==> src/rtl/sweep_decoder.sv <==
// Registered N-to-M one-hot decoder with enable gating, out-of-range
// flagging and a sweep mode that walks a single high line across every
// output, one per cycle, for bulk clear/initialisation of the register file.
module sweep_decoder #(
    parameter int SEL_W   = 4,
    parameter int NUM_OUT = 16
) (
    input  logic               clk,
    input  logic               reset,
    input  logic               en,
    input  logic [SEL_W-1:0]   sel,
    input  logic               sweep_start,
    input  logic               sweep_hold,
    output logic [NUM_OUT-1:0] enable,
    output logic               sel_err,
    output logic               sweep_busy,
    output logic               sweep_done
);

    localparam int                 CNT_W     = $clog2(NUM_OUT);
    localparam logic [SEL_W:0]     NUM_OUT_W = (SEL_W+1)'(NUM_OUT);
    localparam logic [CNT_W-1:0]   CNT_LAST  = CNT_W'(NUM_OUT - 1);
    localparam logic [NUM_OUT-1:0] LINE0     = {{(NUM_OUT-1){1'b0}}, 1'b1};

    typedef enum logic [1:0] {
        ST_IDLE  = 2'd0,
        ST_SWEEP = 2'd1,
        ST_DONE  = 2'd2
    } state_t;

    state_t             state_r;
    state_t             state_nxt_s;
    logic [CNT_W-1:0]   cnt_r;
    logic [CNT_W-1:0]   cnt_nxt_s;
    logic [NUM_OUT-1:0] enable_r;
    logic [NUM_OUT-1:0] enable_nxt_s;
    logic               sel_err_r;
    logic               sel_err_nxt_s;
    logic               busy_r;
    logic               busy_nxt_s;
    logic               done_r;
    logic               done_nxt_s;
    logic               in_range_s;

    // Compare-per-line decode: an unknown index matches no line, so the
    // result is all-zero rather than X, and at most one bit can ever be set.
    function automatic logic [NUM_OUT-1:0] decode_line(input logic [SEL_W-1:0] idx);
        logic [NUM_OUT-1:0] line;
        line = '0;
        for (int i = 0; i < NUM_OUT; i++) begin
            if ({1'b0, idx} == (SEL_W+1)'(i)) begin
                line[i] = 1'b1;
            end else begin
                line[i] = 1'b0;
            end
        end
        return line;
    endfunction

    // Widened compare so NUM_OUT == 2**SEL_W fits; then it folds to constant true.
    assign in_range_s = ({1'b0, sel} < NUM_OUT_W);

    // State register, sweep index and registered outputs.
    always_ff @(posedge clk) begin
        if (reset) begin
            state_r   <= ST_IDLE;
            cnt_r     <= '0;
            enable_r  <= '0;
            sel_err_r <= 1'b0;
            busy_r    <= 1'b0;
            done_r    <= 1'b0;
        end else begin
            state_r   <= state_nxt_s;
            cnt_r     <= cnt_nxt_s;
            enable_r  <= enable_nxt_s;
            sel_err_r <= sel_err_nxt_s;
            busy_r    <= busy_nxt_s;
            done_r    <= done_nxt_s;
        end
    end

    // Next-state selection: sweep start wins in IDLE, hold freezes SWEEP.
    always_comb begin
        state_nxt_s = state_r;
        case (state_r)
            ST_IDLE: begin
                if (sweep_start) begin
                    state_nxt_s = ST_SWEEP;
                end else begin
                    state_nxt_s = ST_IDLE;
                end
            end
            ST_SWEEP: begin
                if (sweep_hold) begin
                    state_nxt_s = ST_SWEEP;
                end else if (cnt_r == CNT_LAST) begin
                    state_nxt_s = ST_DONE;
                end else begin
                    state_nxt_s = ST_SWEEP;
                end
            end
            ST_DONE: begin
                state_nxt_s = ST_IDLE;
            end
            default: begin
                state_nxt_s = ST_IDLE;
            end
        endcase
    end

    // Next values of the registered outputs and the sweep index.
    always_comb begin
        cnt_nxt_s     = '0;
        enable_nxt_s  = '0;
        sel_err_nxt_s = 1'b0;
        busy_nxt_s    = 1'b0;
        done_nxt_s    = 1'b0;
        case (state_r)
            ST_IDLE: begin
                if (sweep_start) begin
                    enable_nxt_s = LINE0;
                    busy_nxt_s   = 1'b1;
                end else begin
                    if (en && in_range_s) begin
                        enable_nxt_s = decode_line(sel);
                    end else begin
                        enable_nxt_s = '0;
                    end
                    if (en && !in_range_s) begin
                        sel_err_nxt_s = 1'b1;
                    end else begin
                        sel_err_nxt_s = 1'b0;
                    end
                end
            end
            ST_SWEEP: begin
                if (sweep_hold) begin
                    cnt_nxt_s    = cnt_r;
                    enable_nxt_s = enable_r;
                    busy_nxt_s   = 1'b1;
                end else if (cnt_r == CNT_LAST) begin
                    done_nxt_s = 1'b1;
                end else begin
                    cnt_nxt_s    = cnt_r + CNT_W'(1);
                    enable_nxt_s = {enable_r[NUM_OUT-2:0], 1'b0};
                    busy_nxt_s   = 1'b1;
                end
            end
            ST_DONE: begin
                cnt_nxt_s = '0;
            end
            default: begin
                cnt_nxt_s = '0;
            end
        endcase
    end

    assign enable     = enable_r;
    assign sel_err    = sel_err_r;
    assign sweep_busy = busy_r;
    assign sweep_done = done_r;

endmodule
==> config.mk <==
export PLATFORM = ihp-sg13g2
export DESIGN_NAME = sweep_decoder
export DESIGN_NICKNAME = d
export VERILOG_FILES = /design/src/rtl/sweep_decoder.sv
export SDC_FILE = /design/constraint.sdc
export NUM_CORES = 1
export LEC_CHECK = 0
export BUFFER_PORTS_ARGS = -buffer_cell sg13g2_buf_2
export CORE_AREA = 25 25 88 91
export DETAILED_ROUTE_END_ITERATION = 12
export DIE_AREA = 0 0 113 116
export PLACE_DENSITY = 0.81
export SYNTH_ARGS = -nofsm -noshare
export SYNTH_HDL_FRONTEND = slang
export SYNTH_SLANG_ARGS = --single-unit
==> constraint.sdc <==
create_clock -name clk -period 3.5 [get_ports clk]
set_clock_uncertainty 0.2 [all_clocks]
set_input_delay 0.525 -clock clk [delete_from_list [all_inputs] [get_ports clk]]
set_output_delay 0.525 -clock clk [all_outputs]
set_load 0.05 [all_outputs]
* After elaboration in Yosys (flattened, before gate mapping) *
Index checks and enable logic that the tools add are counted.

cells by class
  add/sub/neg operators = 1
  equal/unequal tests = 18
  muxes and demuxes = 31
  bitwise operators = 1
  reduce and logical (&&, ||, !) cells = 4

operator list
  operator                                                          number
  16-bit 2-to-1 mux                                                 4
  4-bit == test (second input constant)                             9
  16-bit one-hot mux with 2 select lines                            1
  1-bit 2-to-1 mux                                                  21
  4-bit by 3-bit == test with 1-bit output (second input constant)  4
  4-bit by 2-bit == test with 1-bit output (second input constant)  2
  4-bit by 1-bit adder with 4-bit output (second input constant)    1
  4-bit by 1-bit == test with 1-bit output (second input constant)  1
  4-bit logical NOT                                                 1
  2-bit 2-to-1 mux                                                  2
  4-bit 2-to-1 mux                                                  1
  2-bit one-hot mux with 2 select lines                             1
  3-bit OR reduction                                                1
  2-bit by 1-bit == test with 1-bit output (second input constant)  1
  2-bit logical NOT                                                 1
  2-bit inequality test (second input constant)                     1
  1-bit one-hot mux with 2 select lines                             1
  2-bit OR reduction                                                1
  1-bit NOT                                                         1

word-level totals
  bits in registers = 24
  input port bits = 9
  output and inout port bits = 19
  logic and storage cells = 60

* Depth between registers and ports, before layout *
  depth in word-level cells = 5
  mapped depth = 6

* Worst setup path before layout *
OpenSTA, ideal clock, no wires.

  path kind = input -> register
  start point = input sel[2]
  end point = register enable_r[4] (netlist: enable[4])
  library setup time = 131 ps
  arrival time = 1,017 ps
  slack = 2,152 ps
  stages on the path = 4
  buffers on the path = 0
  path through = inv_1 > nor4_1 > a221oi_1 > nor3_1

between the ends
  longest elaborated chain between the ends = 5

ends and longest elaborated chain
  what                                      RTL line  RTL
  from (decl)                               11        input logic [SEL_W-1:0] sel,
  4-bit by 3-bit == test with 1-bit output  51        if ({1'b0, idx} == (SEL_W+1)'(i)) begin
  1-bit 2-to-1 mux                          51
  16-bit 2-to-1 mux                         124       if (en && in_range_s) begin
  16-bit 2-to-1 mux                         120       if (sweep_start) begin
  16-bit one-hot mux with 2 select lines    118       case (state_r)
  to (signal assigned)                      75        enable_r <= enable_nxt_s;
  to (decl)                                 35        logic [NUM_OUT-1:0] enable_r;

Every way passes these cells.
A chain may end at the register's enable or synchronous reset.

==> metrics.yaml <==
status: "finished clean"
clk_pin_slew_ps: 70
endpoint_kind: "flop"
dr.pass1.iters: 4
grt_pass1_vias: 1020
rows: 17
clk_latency_ps: 200
drive_gt1_frac: 0.1930
die_x_um: 113
finalHoldViolCount: 0
fin_cells: 171
cts_setup_buffers: 0
clkSinkCount: 23
grt_pass1_wl_um: 6566
ant_nets: 0
cts-htree-levels: 2
finalSetupTns_ps: 0
cp.arrival_ps: 1300
power.density_nw_per_um2: 208.3
fp.dieArea_um2: 13110
syn_inst: 118
wl_metal2_um: 2137
wl_um: 4065
ys_ff_latch: 23
drc_errors: 0
max_cap_violations: 0
pwr-share-seq: 0.716
numCtsBuffers: 5
hold_path_class: "reg -> reg"
start_util: 0.5258
nWellTaps: 0
num_vias: 1007
dp_cells: 165
ys_seq_area_frac: 0.5344
gp_congestion: 0.5222
final-setup-viol-count: 0
cts_resized: 0
synth_warnings: 1
worst-path-max-fanout: 8
grt_setup_unrepaired: "false"
path_class: "reg -> reg"
die_height_um: 116
coreArea_um2: 4010
p_int_uw: 415.9
antenna_cells: 0
cts_hold_buf: 0
final_util: 0.6226
final_common_cell: "buf_2"
sw_frac_of_total: 0.1999
drv_fanout: 0
root_buffer: "buf_2"
fmax_ghz: 0.6933
syn_to_final_growth_pct: 18.42
dp_hpwl_um: 3403
switchingPower_uw: 104.0
vdd_drop_max_v: 0.001119
grt.overflow.total: 0
dr_wl_metal3_um: 1744
drt_iter0_markers: 102
antenna_found_initial: 0
combPwrFrac: 0.125
clkPwrFrac: 0.158
route.metal4.wl_um: 182
p_leak_nw: 103.3
post_drt_wl_per_cell_um: 23.77
finalCritPeriodShare: 0.4121
worst_pin_slew_ps: 420.7
clockBufferDepth: 2
syn_area_per_cell_um2: 17.87
fin_ws_ps: 2058
fin_nets: 181
worst_ep_required_time_ps: 3360
syn_area_um2: 2108
port_buffers: 26
pre_cts_ws_ps: 1862
finalCriticalPeriod_ps: 1442
drv_slew: 0
slew_headroom: 0.8322
grt_usage: 0.04579
ys_types: 22
io-pin-count: 28
grt_max_degree: 9
mostFrequentLayoutCells: "buf_2 (31), dfrbpq_1 (23), tiehi (23), nor3_1 (21), nor2_1 (18)"
start_kind: "flop"
cts_tree: "built"
via_per_inst: 5.889
-- power by group through the flow --
stage | sequential, mW | clock [mW] | combinational (mW)
floorplan | 0.395 | 0 | 0.0335
global placement | 0.379 | 0 | 0.0637
detailed placement | 0.379 | 0 | 0.0651
CTS | 0.372 | 0.0859 | 0.0653
global route | 0.372 | 0.0983 | 0.0717
finish | 0.372 | 0.0823 | 0.0651
-- critical path, stage by stage, from the launching register on --
cell	delay, ps
dfrbpq_1	280
nor2b_2	170
and2_1	130
buf_1	150
buf_1	180
a221oi_1	80
nor3_1	120
-- metrics by stage --
stage / power, mW / hold WS [ps] / area, um^2
3_5_place_dp: 0.4444 / 100.3 / 2446
4_1_cts: 0.5235 / 119.0 / 2497
3_3_place_gp: 0.4426 / 98.82 / 2446
5_1_grt: 0.5423 / 147.5 / 2497
6_report: 0.5199 / 116.0 / 2497
2_1_floorplan: 0.4285 / 84.90 / 2268
-- kinds of logic (layout without fill, tap and decap cells) --
kind of cell | count (synthesis) | in the layout | share of synthesized area
AOI/OAI and AO/OA | 16 | 16 | 0.1102
xor gates and xnor gates | 3 | 3 | 0.02065
buffers and inverters | 13 | 44 | 0.06454
DFF | 23 | 23 | 0.5344
muxes | 1 | 1 | 0.008606
other | 2 | 24 | 0.006885
and+or+nand+nor | 60 | 60 | 0.2547
-- layout make-up --
type / count / area, um^2
fillers: 222 / 1513
flip-flops and latches: 23 / 1127
multi-input cells: 80 / 831.0
repair buffers: 33 / 286.7
tie cells: 24 / 174.2
clock buffers: 5 / 45.36
inverters: 5 / 27.22
clock inverters: 1 / 5.443
-- metal layers --
| metal | part of all wire | track usage | vias to the layer above |
|---|---|---|---|
| Metal1 | - | - | 528 |
| Metal3 | 0.43 | 0.06887 | 29 |
| Metal2 | 0.53 | 0.1192 | 450 |
| Metal5 | 0 | 0 | - |
| Metal4 | 0.045 | 0 | 0 |
-- path summary, 6_finish.rpt --
check / start / endpoint / slack [ps] / cells after the start
min reg2reg: enable[15] / enable[15] / 120 / 2
min: enable[15] / enable[15] / 120 / 2
max: sweep_busy / enable[15] / 2060 / 6
max reg2reg: sweep_busy / enable[15] / 2060 / 6
-- synthesized netlist by cell type --
| master | instances | share of area |
|---|---|---|
| nor2b_1 | 4 | 0.017 |
| nor2b_2 | 1 | 0.0060 |
| nand2_1 | 2 | 0.0069 |
| nand4_1 | 2 | 0.010 |
| tielo | 1 | 0.0034 |
| nor4_2 | 1 | 0.010 |
| a221oi_1 | 16 | 0.11 |
| buf_1 | 4 | 0.014 |
| buf_2 | 1 | 0.0043 |
| buf_8 | 3 | 0.034 |
| mux2_1 | 1 | 0.0086 |
| nor2_1 | 18 | 0.062 |
| nand2b_1 | 3 | 0.013 |
| xor2_1 | 1 | 0.0069 |
| tiehi | 1 | 0.0034 |
| and3_1 | 1 | 0.0060 |
| xnor2_1 | 2 | 0.014 |
| dfrbpq_1 | 23 | 0.53 |
| inv_1 | 5 | 0.013 |
| nor3_1 | 21 | 0.090 |
| nor4_1 | 3 | 0.015 |
| and2_1 | 4 | 0.017 |
-- flip-flops by register name (all words and copies together) (netlist names) --
register and count:
state_r 1, enable 16, cnt_r 4, sweep_done 1, sweep_busy 1
Note: power is estimated with default switching activity, not from simulation.
